$ cat config.mk
export PLATFORM = asap7
export DESIGN_NAME = sm83_seq
export DESIGN_NICKNAME = d
export VERILOG_FILES = /design/src/rtl/sm83_seq.sv
export SDC_FILE = /design/constraint.sdc
export NUM_CORES = 1
export LEC_CHECK = 0
export BUFFER_PORTS_ARGS = -buffer_cell BUFx2_ASAP7_75t_R
export CAP_MARGIN = 20
export CORE_MARGIN = 1.5
export CORE_UTILIZATION = 50
export CORNER = TC
export DETAILED_ROUTE_END_ITERATION = 10
export GPL_TIMING_DRIVEN = 0
export PLACE_DENSITY = 0.78
export SLEW_MARGIN = 20
export SYNTH_ARGS = -nofsm -noshare
export SYNTH_HDL_FRONTEND = slang
export SYNTH_SLANG_ARGS = --single-unit
$ cat constraint.sdc
# times in ps, capacitances in fF
create_clock -name clk -period 240 [get_ports clk]
set_input_delay 48 -clock clk [delete_from_list [all_inputs] [get_ports clk]]
set_output_delay 48 -clock clk [all_outputs]
set_load 5 [all_outputs]
$ cat src/rtl/sm83_seq.sv
// sm83_seq: T-cycle / M-cycle timing generator for the SM83 core.
// Drives one-hot T1..T4 phase strobes, the per-instruction M-cycle index and
// the single-tick mread/mwrite launch pulses for the bus interface. Owns the
// RUN/HALT/STOP power states.
// Optional build macro: SM83_SEQ_DBG_STALL_EN adds a dbg_stall input that
// freezes the phases at an M-cycle boundary, like STOP but without 'stopped'.
module sm83_seq #(
    parameter int unsigned MCYC_WIDTH = 3
) (
    input  logic                  clk,
    input  logic                  reset,
    input  logic                  ctl_mread,
    input  logic                  ctl_mwrite,
    input  logic                  ctl_mcyc_last,
    input  logic                  ctl_halt,
    input  logic                  ctl_stop,
    input  logic                  irq_pending,
    input  logic                  stop_wake,
`ifdef SM83_SEQ_DBG_STALL_EN
    input  logic                  dbg_stall,
`endif
    output logic                  t1,
    output logic                  t2,
    output logic                  t3,
    output logic                  t4,
    output logic [MCYC_WIDTH-1:0] mcyc,
    output logic                  mread,
    output logic                  mwrite,
    output logic                  halted,
    output logic                  stopped,
    output logic                  req_conflict
);

    typedef enum logic [1:0] {
        StRun,
        StHalt,
        StStop,
        StStall
    } state_e;

    localparam logic [3:0]            PhT1     = 4'b0001;
    localparam logic [3:0]            PhT4     = 4'b1000;
    localparam logic [MCYC_WIDTH-1:0] MCYC_MAX = '1;

    state_e                  state_q;
    logic [3:0]              phase_q;
    logic [MCYC_WIDTH-1:0]   mcyc_q;
    logic                    conflict_q;
    // Set while reset is held: the T4 shown during reset is not a real M-cycle
    // end, so the first edge after release must not act as a boundary.
    logic                    boot_q;
    logic                    stall_req;
    logic                    frozen;
    logic                    launch;

`ifdef SM83_SEQ_DBG_STALL_EN
    assign stall_req = dbg_stall;
`else
    assign stall_req = 1'b0;
`endif

    // Phase rotation, M-cycle index, power state and sticky conflict flag.
    always_ff @(posedge clk) begin
        if (reset) begin
            state_q    <= StRun;
            phase_q    <= PhT4;
            mcyc_q     <= '0;
            conflict_q <= 1'b0;
            boot_q     <= 1'b1;
        end else begin
            boot_q <= 1'b0;
            unique case (state_q)
                StRun: begin
                    phase_q <= {phase_q[2:0], phase_q[3]};
                    if (phase_q[3] && !boot_q) begin
                        if (ctl_mread && ctl_mwrite) begin
                            conflict_q <= 1'b1;
                        end
                        if (ctl_mcyc_last) begin
                            mcyc_q <= '0;
                        end else if (mcyc_q != MCYC_MAX) begin
                            mcyc_q <= mcyc_q + 1'b1;
                        end
                        if (ctl_stop) begin
                            state_q <= StStop;
                            phase_q <= PhT4;
                        end else if (stall_req) begin
                            state_q <= StStall;
                            phase_q <= PhT4;
                        end else if (ctl_halt) begin
                            state_q <= StHalt;
                            mcyc_q  <= '0;
                        end
                    end
                end
                StHalt: begin
                    phase_q <= {phase_q[2:0], phase_q[3]};
                    mcyc_q  <= '0;
                    if (phase_q[3] && irq_pending) begin
                        state_q <= StRun;
                    end
                end
                StStop: begin
                    if (stop_wake) begin
                        state_q <= StRun;
                        phase_q <= PhT1;
                    end
                end
                StStall: begin
                    if (!stall_req) begin
                        state_q <= StRun;
                        phase_q <= PhT1;
                    end
                end
                default: begin
                    state_q <= StRun;
                    phase_q <= PhT4;
                end
            endcase
        end
    end

    // Phase strobes are masked while frozen; bus launches only at a live RUN T4.
    always_comb begin
        frozen       = (state_q == StStop) || (state_q == StStall);
        t1           = phase_q[0] & ~frozen;
        t2           = phase_q[1] & ~frozen;
        t3           = phase_q[2] & ~frozen;
        t4           = phase_q[3] & ~frozen;
        launch       = phase_q[3] & (state_q == StRun) & ~reset & ~boot_q;
        mwrite       = launch & ctl_mwrite;
        mread        = launch & ctl_mread & ~ctl_mwrite;
        mcyc         = mcyc_q;
        halted       = (state_q == StHalt);
        stopped      = (state_q == StStop);
        req_conflict = conflict_q;
    end

endmodule

==> flow_summary.yaml, run 1 <==
run_status:
  outcome: "finished, violations left"
  violations: "setup timing"
die:
  die_area_sq_um: 52.0
  fp.dieH_um: 7.21
  ioPinCount: 21
  start_util: 0.526
  core-area_sq_um: 16.8
  chipWidth_um: 7.21
  rows: 15
drt:
  drt_iter0_drc: 56
  num_vias: 808
  wire_per_inst_um: 1.55
  wl_m3_um: 119
  dr.pass1.iters: 3
  drt-total-wl_um: 220
  routed.top_layer: "M5"
  via_per_inst: 5.69
  ant_nets: 0
  drt-m2-wl_um: 72
  post-route-drc-count: 0
  routed-wl-m4_um: 15
layout:
  final_area_sq_um: 13.4
  drive_gt1_frac: 0.554
  fin_cells: 142
  area_growth_pct: 51.6
  n_antenna_cell: 0
  nets: 122
worst_setup_path:
  startpoint_type: "flop"
  r2r_cells: 6
  r2r_setup_slack_ps: 16
  endpoint_kind: "primary output"
  cp_max_fo: 4
  critical_path_class: "reg -> out"
  crit_start: "state_q[1]"
  arrival_ps: 222
  crit_required_ps: 192
  timing.rr.end: "state_q[1]"
  reg2reg_from: "state_q[0]"
placement:
  finalWeightedCongestion: 0.482
  io_buffers: 20
  hpwl_um: 146
  dpl_cell_area_sq_um: 11.2
  place_ws_ps: -11.3
  dp_cells: 125
worst_hold_path:
  hold_class: "in -> reg"
  hold_start: "reset"
  min_to: "boot_q"
  holdPathStages: 1
flow_run:
  drv_cap: 0
synthesis:
  post-synth-top-area-cell: "DFFHQNx1"
  seq_area_frac_synth: 0.362
  synthArstFlopShare: 0
  ys_seq_elements: 11
  synth_top_area_frac: 0.362
  synth.distinct_cells: 23
  synth_warnings: 1
  synth_area_leaders: "DFFHQNx1 (36%), AND2x2 (12%), INVx1 (6.4%), AO21x1 (5.9%), OR3x1 (4.9%)"
  synth_area_sq_um: 8.87
  yosys_most_used_dff: "DFFHQNx1"
  synth_fp_nets: 84
  synthCells: 75
  avgSynthCellArea_sq_um: 0.118
sta:
  timing.final.crit_period_ps: 270
  finalSetupViolCount: 2
  rsz0062_at_grt: "yes"
  finalHoldViolCount: 0
  hold_ws_ps: 8.90
  timing.final.ws_setup_ps: -30.1
  timing.fmax_mhz: 3700
  relSlewSlack: 0.849
  tightestPinTransition_ps: 48.4
  slew_violations: 0
  clock_skew_ps: 2.13
  fin_crit_sh: 1.13
global_route:
  grt_use_total: 0.0480
  overflow: 0
  grt_max_degree: 11
  grt_pass1_wl_um: 316
  grt_pass1_vias: 734
clock_tree:
  clk_latency_ps: 40
  clock_sinks: 11
  clockBufferDepth: 2
  cts_hold_buf: 0
  cts_tree: "built"
  clkTransAtPathRegs_ps: 21
  numCtsBuffers: 3
  htreeDepth: 1
  cts-root-buf: "BUFx2"
pwr:
  power_frac_seq: 0.431
  power.total_mw: 0.139
  swShare: 0.297
  peakVddDrop_mv: 3.57
  powerDensity_nw_per_um2: 10300
  leakagePower_nw: 14.0
  p_int_mw: 0.0975
  combPwrFrac: 0.317
  power_frac_clock: 0.252
  switchingPower_mw: 0.0412
[area by class of cell]
cell class	count	area [sq um]
buffer	2	0.219
inverter	16	0.787
timing repair buffer	33	3.11
fill	87	3.40
clock buffer	4	0.292
multi-input combinational	46	4.94
tap	30	0.875
sequential	11	3.22
[sequential cells by signal, indices dropped and copies added, names as in the netlist]
name,flops
boot_q,1
mcyc,3
phase_q,4
req_conflict,1
state_q,2
[how the worst max path moves through the flow]
stage / depth (start not counted) / to / slack [ps]
after floorplan: 4 / mread / 6
after global placement: 5 / mread / -10
after detailed placement: 5 / mread / -11
after CTS: 4 / mread / -29
after global routing: 5 / mread / -37
final: 5 / mread / -30
[cell usage in the layout, fill, tap and decap left out]
master,n
AND2x2,9
AND2x4,3
AND3x1,2
AND4x1,2
AO21x1,6
AO21x2,1
AO221x1,1
AO32x1,3
AOI211x1,1
AOI21x1,1
AOI221x1,1
BUFx2,18
BUFx3,12
BUFx4f,2
BUFx6f,7
DFFHQNx1,10
DFFHQNx2,1
INVx1,13
INVx2,1
INVx3,1
INVx4,1
NAND2x1,1
NAND2x2,1
NAND3x1,1
NOR2x1,3
NOR2x2,1
OA211x2,2
OA21x2,1
OA33x2,1
OR3x1,5
[cell usage after synthesis, types with 2 or more instances]
library cell	number
AND2x2	12
INVx1	13
AO32x1	3
AO21x1	6
DFFHQNx1	11
NOR2x1	3
INVx2	3
OA211x2	2
OR3x1	5
BUFx2	2
AND3x1	2
AND4x1	2
[power groups by stage]
stage / Combinational (mW) / Clock [mW] / Sequential, mW
3_3_place_gp: 0.0309 / 0 / 0.0625
5_1_grt: 0.0453 / 0.0372 / 0.0599
4_1_cts: 0.0371 / 0.0352 / 0.0598
2_1_floorplan: 0.0235 / 0 / 0.0621
3_5_place_dp: 0.0311 / 0 / 0.0625
6_report: 0.0440 / 0.0350 / 0.0598
[routing by layer]
layer,global-route usage,vias up
M1,-,326
M2,0.0929,422
M3,0.0995,45
M4,0.0180,15
M5,0.0233,0
M6,0,0
M7,0,-
[stage by stage]
step	TNS, ps	utilization
6_report	-52.2	0.798
5_1_grt	-71.3	0.798
4_1_cts	-53.4	0.750
3_5_place_dp	-18.7	0.665
3_3_place_gp	-16.4	0.665
2_1_floorplan	0	-
[logic make-up after synthesis]
| family | count (synthesis) | synth area share |
|---|---|---|
| simple gates | 28 | 0.301 |
| compound gates | 18 | 0.237 |
| buf+inv | 18 | 0.100 |
| flops | 11 | 0.362 |
[critical path, stage by stage, from the launching register on]
cell	delay, ps
DFFHQNx1	62
INVx2	15
OR3x1	37
NOR2x1	18
AND3x1	26
BUFx3	23
[repair_timing]
action,in CTS,in global routing
cloned,0,1
gates resized for setup,23,11
pin swaps,2,2
setup buffers,7,7
endpoints found under the setup margin,6,8
No activity file was read; power rests on OpenSTA's default activity.
==> run 2: changes to the inputs <==
CELL_PAD_IN_SITES_DETAIL_PLACEMENT = 0   (was not set)
CELL_PAD_IN_SITES_GLOBAL_PLACEMENT = 1   (was not set)
CORE_ASPECT_RATIO = 0.75   (was not set)
CORE_UTILIZATION = 38   (was 50)
PLACE_DENSITY = not set   (was 0.78)
PLACE_DENSITY_LB_ADDON = 0.1   (was not set)
==> run 2 against run 1 <==
  * The flow still finishes with violations (setup timing)
  * Combinational power decreased by 3%
  * Clock power rose by 2%
  * Design area grew 0.22%
  * Wire length shrank 5.0%
  * Largest cell class unchanged
  * Flip-flop and latch count did not move
  * Hold slack worse by 1.1 ps
  * First-iteration DRC count fell by 59%
  * Largest power group unchanged
  * Sequential share of layout area fell by 0.052 points
  * Maximum frequency is 1.5% lower
==> flow_summary.yaml, run 2 (same netlist as run 1, synthesis figures left out) <==
worst_setup_path:
  endpoint_kind: "primary output"
  slowest_stage: "DFFHQNx1"
  cp_max_fo: 4
  crit_path_max_incr_delay_ps: 63
  path_buf_inv: 2
  startpoint_type: "flop"
  crit_chain: "INVx2 -> OR3x1 -> NOR2x1 -> AND3x1 -> BUFx3"
  critical_path_class: "reg -> out"
  critPathTopFamily: "simple AND/OR/NAND/NOR gates"
  crit_required_ps: 192
  arrival_ps: 226
pwr:
  peakVddDrop_mv: 4.54
  powerDensity_nw_per_um2: 10300
  leakagePower_nw: 14.6
clock_tree:
  clk_latency_ps: 41
  htreeDepth: 1
  cts_tree: "built"
  numCtsBuffers: 3
  clockBufferDepth: 2
  cts_hold_buf: 0
  cts-root-buf: "BUFx2"
  clkTransAtPathRegs_ps: 22
  clock_sinks: 11
global_route:
  overflow: 0
  grt_use_total: 0.0412
  grt_pass1_wl_um: 324
  grt_max_degree: 9
  grt_pass1_vias: 711
placement:
  hpwl_um: 149
  dp_cells: 125
  finalWeightedCongestion: 0.474
  io_buffers: 20
drt:
  drt-m2-wl_um: 85
  post-route-drc-count: 0
  ant_nets: 0
  wire_per_inst_um: 1.50
  dr.pass1.iters: 2
  drt-total-wl_um: 209
  wl_m3_um: 88
  routed-wl-m4_um: 27
  via_per_inst: 5.45
  num_vias: 757
  drt_iter0_drc: 23
layout:
  seq_area_sq_um: 3.22
  area_growth_pct: 52.0
  nets: 119
  top_register: "phase_q"
  most-common-layout-cells: "BUFx2 (17), INVx1 (13), BUFx6f (10), DFFHQNx1 (10), BUFx3 (9)"
  n_antenna_cell: 0
  largest_reg_flops: 4
  fin_cells: 139
  multi_input_area_sq_um: 5.12
  drive_gt1_frac: 0.541
  fillers: 130
  final_common_cell: "BUFx2"
die:
  start_util: 0.394
  core-area_sq_um: 22.5
  ioPinCount: 21
  rows: 15
  die_area_sq_um: 61.6
  fp.dieH_um: 7.18
  chipWidth_um: 8.58
sta:
  hold_ws_ps: 7.77
  timing.final.ws_setup_ps: -34.2
  clock_skew_ps: 2.65
  timing.final.crit_period_ps: 274
  finalSetupViolCount: 4
  relSlewSlack: 0.836
  final.setup.tns_ps: -70.7
  rsz0062_at_grt: "yes"
  tightestPinTransition_ps: 52.6
  finalHoldViolCount: 0
  fin_crit_sh: 1.14
  slew_violations: 0
  timing.fmax_mhz: 3650
worst_hold_path:
  hold_class: "in -> reg"
flow_run:
  drv_cap: 0
run_status:
  violations: "setup timing"
  outcome: "finished, violations left"
## run 2: cell count changes in the layout (fill, tap and decap cells not counted), sizes merged
cell	previous run	this run
BUF	39	36
## run 2: power by group
part	total (mW)	leakage, nW	internal (mW)	switching [mW]
sequential	0.0599	2.51	0.0574	0.00251
clock	0.0357	0.273	0.0169	0.0189
combinational	0.0428	11.9	0.0228	0.0200
## run 2: final cells by class
cell class / count / area share
Buffer: 2 / 0.0162
Clock buffer: 4 / 0.0216
Inverter: 16 / 0.0574
Multi-Input combinational cell: 46 / 0.380
Sequential cell: 11 / 0.239
Tap cell: 30 / 0.0649
Timing Repair Buffer: 30 / 0.221
## run 2: timing repair
item / 4_1_cts / 5_1_grt
pin swaps: 3 / 0
endpoints found under the setup margin: 6 / 8
setup buffers: 6 / 5
gates resized for setup: 16 / 22
## run 2: final timing paths
check / endpoint / depth (start not counted) / slack [ps] / start
max reg2reg: state_q[1] / 7 / 19 / state_q[0]
min: boot_q / 1 / 8 / reset
min reg2reg: req_conflict / 2 / 65 / req_conflict
max: mread / 5 / -34 / state_q[1]
## run 2: per-stage QoR
| step | util | worst slack (ps) | power, mW | area, sq um |
|---|---|---|---|---|
| after floorplan | - | 5.94 | 0.0856 | 8.86 |
| after global placement | 0.497 | -13.6 | 0.0937 | 11.2 |
| after detailed placement | 0.497 | -13.4 | 0.0938 | 11.2 |
| after CTS | 0.550 | -32.4 | 0.133 | 12.4 |
| after global routing | 0.598 | -41.4 | 0.143 | 13.5 |
| final | 0.598 | -34.2 | 0.138 | 13.5 |
## run 2: metal layers
metal  GRT usage  share of wire
M2        0.0896           0.41
M3        0.0675           0.42
M4        0.0315           0.13
M5        0.0140          0.033
M6             0              0
M7             0              0
==> run 3: changes to the inputs <==
SKIP_CTS_REPAIR_TIMING = 1   (was not set)
==> run 3 against run 2 <==
  * The flow still finishes with violations (setup timing)
  * Count of clock-buffer cells in the layout stayed put
  * Core utilization is 4.2 points lower
  * Register-to-register slack better by 8 ps
  * Critical path depth stayed put
  * Die area stayed put
  * Sequential power is 0.7% higher
  * Clock power hardly changed
  * Flip-flop and latch count stayed put
  * Design area is 7.0% lower
  * First-iteration DRC count is 39% lower
  * Global-route usage is 0.30 points lower
  * Via count is 1.1% higher
  * Highest routed layer unchanged
==> flow_summary.yaml, run 3 (same netlist as run 1, synthesis figures left out) <==
run_status:
  outcome: "finished, violations left"
  violations: "setup timing"
pwr:
  power_frac_clock: 0.269
  combPwrFrac: 0.276
  leakagePower_nw: 12.2
  peakVddDrop_mv: 4.14
  p_int_mw: 0.0928
  power.total_mw: 0.132
  powerDensity_nw_per_um2: 10600
  power_frac_seq: 0.455
  switchingPower_mw: 0.0395
  swShare: 0.299
worst_setup_path:
  path_buf_inv: 1
  crit_chain: "NAND2x2 -> OR3x1 -> NOR2x1 -> AND3x1 -> BUFx3"
  arrival_ps: 233
  slowest_stage: "DFFHQNx2"
  cp_max_fo: 5
  critPathTopFamily: "simple AND/OR/NAND/NOR gates"
  critical_path_class: "reg -> out"
  startpoint_type: "flop"
  endpoint_kind: "primary output"
  crit_required_ps: 192
  crit_path_max_incr_delay_ps: 72
drt:
  wire_per_inst_um: 1.36
  num_vias: 765
  routed.top_layer: "M5"
  post-route-drc-count: 0
  drt_iter0_drc: 14
  routed-wl-m4_um: 26
  wl_m3_um: 75
  dr.pass1.iters: 2
  via_per_inst: 5.54
  drt-m2-wl_um: 79
  drt-total-wl_um: 188
  ant_nets: 0
die:
  fp.dieH_um: 7.18
  chipWidth_um: 8.58
  rows: 15
  start_util: 0.394
  core-area_sq_um: 22.5
  die_area_sq_um: 61.6
  ioPinCount: 21
global_route:
  overflow: 0
  grt_pass1_vias: 684
  grt_max_degree: 11
  grt_use_total: 0.0382
  grt_pass1_wl_um: 299
worst_hold_path:
  hold_class: "in -> reg"
layout:
  final_common_cell: "BUFx2"
  fillers: 133
  drive_gt1_frac: 0.546
  nets: 118
  n_antenna_cell: 0
  area_growth_pct: 41.3
  seq_area_sq_um: 3.24
  largest_reg_flops: 4
  most-common-layout-cells: "BUFx2 (23), INVx1 (13), AND2x2 (12), DFFHQNx1 (9), BUFx3 (9)"
  fin_cells: 138
  multi_input_area_sq_um: 4.77
  top_register: "phase_q"
clock_tree:
  clkTransAtPathRegs_ps: 22
  cts_tree: "built"
  numCtsBuffers: 3
  clock_sinks: 11
  cts-root-buf: "BUFx2"
  clockBufferDepth: 2
  htreeDepth: 1
  clk_latency_ps: 41
sta:
  hold_ws_ps: 8.03
  tightestPinTransition_ps: 53.8
  final.setup.tns_ps: -111
  slew_violations: 0
  clock_skew_ps: 2.60
  fin_crit_sh: 1.17
  finalSetupViolCount: 6
  rsz0062_at_grt: "yes"
  timing.final.ws_setup_ps: -40.8
  finalHoldViolCount: 0
  relSlewSlack: 0.832
  timing.fmax_mhz: 3560
  timing.final.crit_period_ps: 281
placement:
  finalWeightedCongestion: 0.474
  dp_cells: 125
  hpwl_um: 149
  io_buffers: 20
flow_run:
  drv_cap: 0
-- run 3: changes by cell type in the layout (fill, tap and decap cells not counted), sizes merged --
cell | previous run | this run
BUF | 36 | 35
-- run 3: cell type report --
class / instances / share of cell area
Buffer: 1 / 0.00582
Timing Repair Buffer: 30 / 0.203
Multi-Input combinational cell: 46 / 0.381
Tap cell: 30 / 0.0698
Inverter: 16 / 0.0594
Clock buffer: 4 / 0.0233
Sequential cell: 11 / 0.258
-- run 3: per-layer routing --
layer  up-vias  track usage
M1         318            -
M2         392       0.0817
M3          42       0.0618
M4          13       0.0308
M5           0       0.0140
M6           0            0
M7           -            0
-- run 3: final timing paths --
kind / slack (ps) / depth (start not counted) / to / from
min: 8 / 1 / boot_q / reset
max reg2reg: 28 / 5 / phase_q[1] / state_q[0]
min reg2reg: 65 / 2 / req_conflict / req_conflict
max: -41 / 5 / mread / state_q[0]
-- run 3: through the flow --
stage	utilization	setup slack (ps)	cell area, sq um
3_3_place_gp	0.497	-13.6	11.2
3_5_place_dp	0.497	-13.4	11.2
2_1_floorplan	-	5.94	8.86
5_1_grt	0.556	-48.0	12.5
6_report	0.556	-40.8	12.5
4_1_cts	0.510	-62.5	11.5
-- run 3: power by group through the flow --
stage                     registers, mW  logic (mW)  clock network [mW]
after floorplan                  0.0621      0.0235                   0
after global placement           0.0625      0.0312                   0
after detailed placement         0.0625      0.0312                   0
after CTS                        0.0604      0.0313              0.0364
after global routing             0.0604      0.0381              0.0384
final                            0.0603      0.0365              0.0356
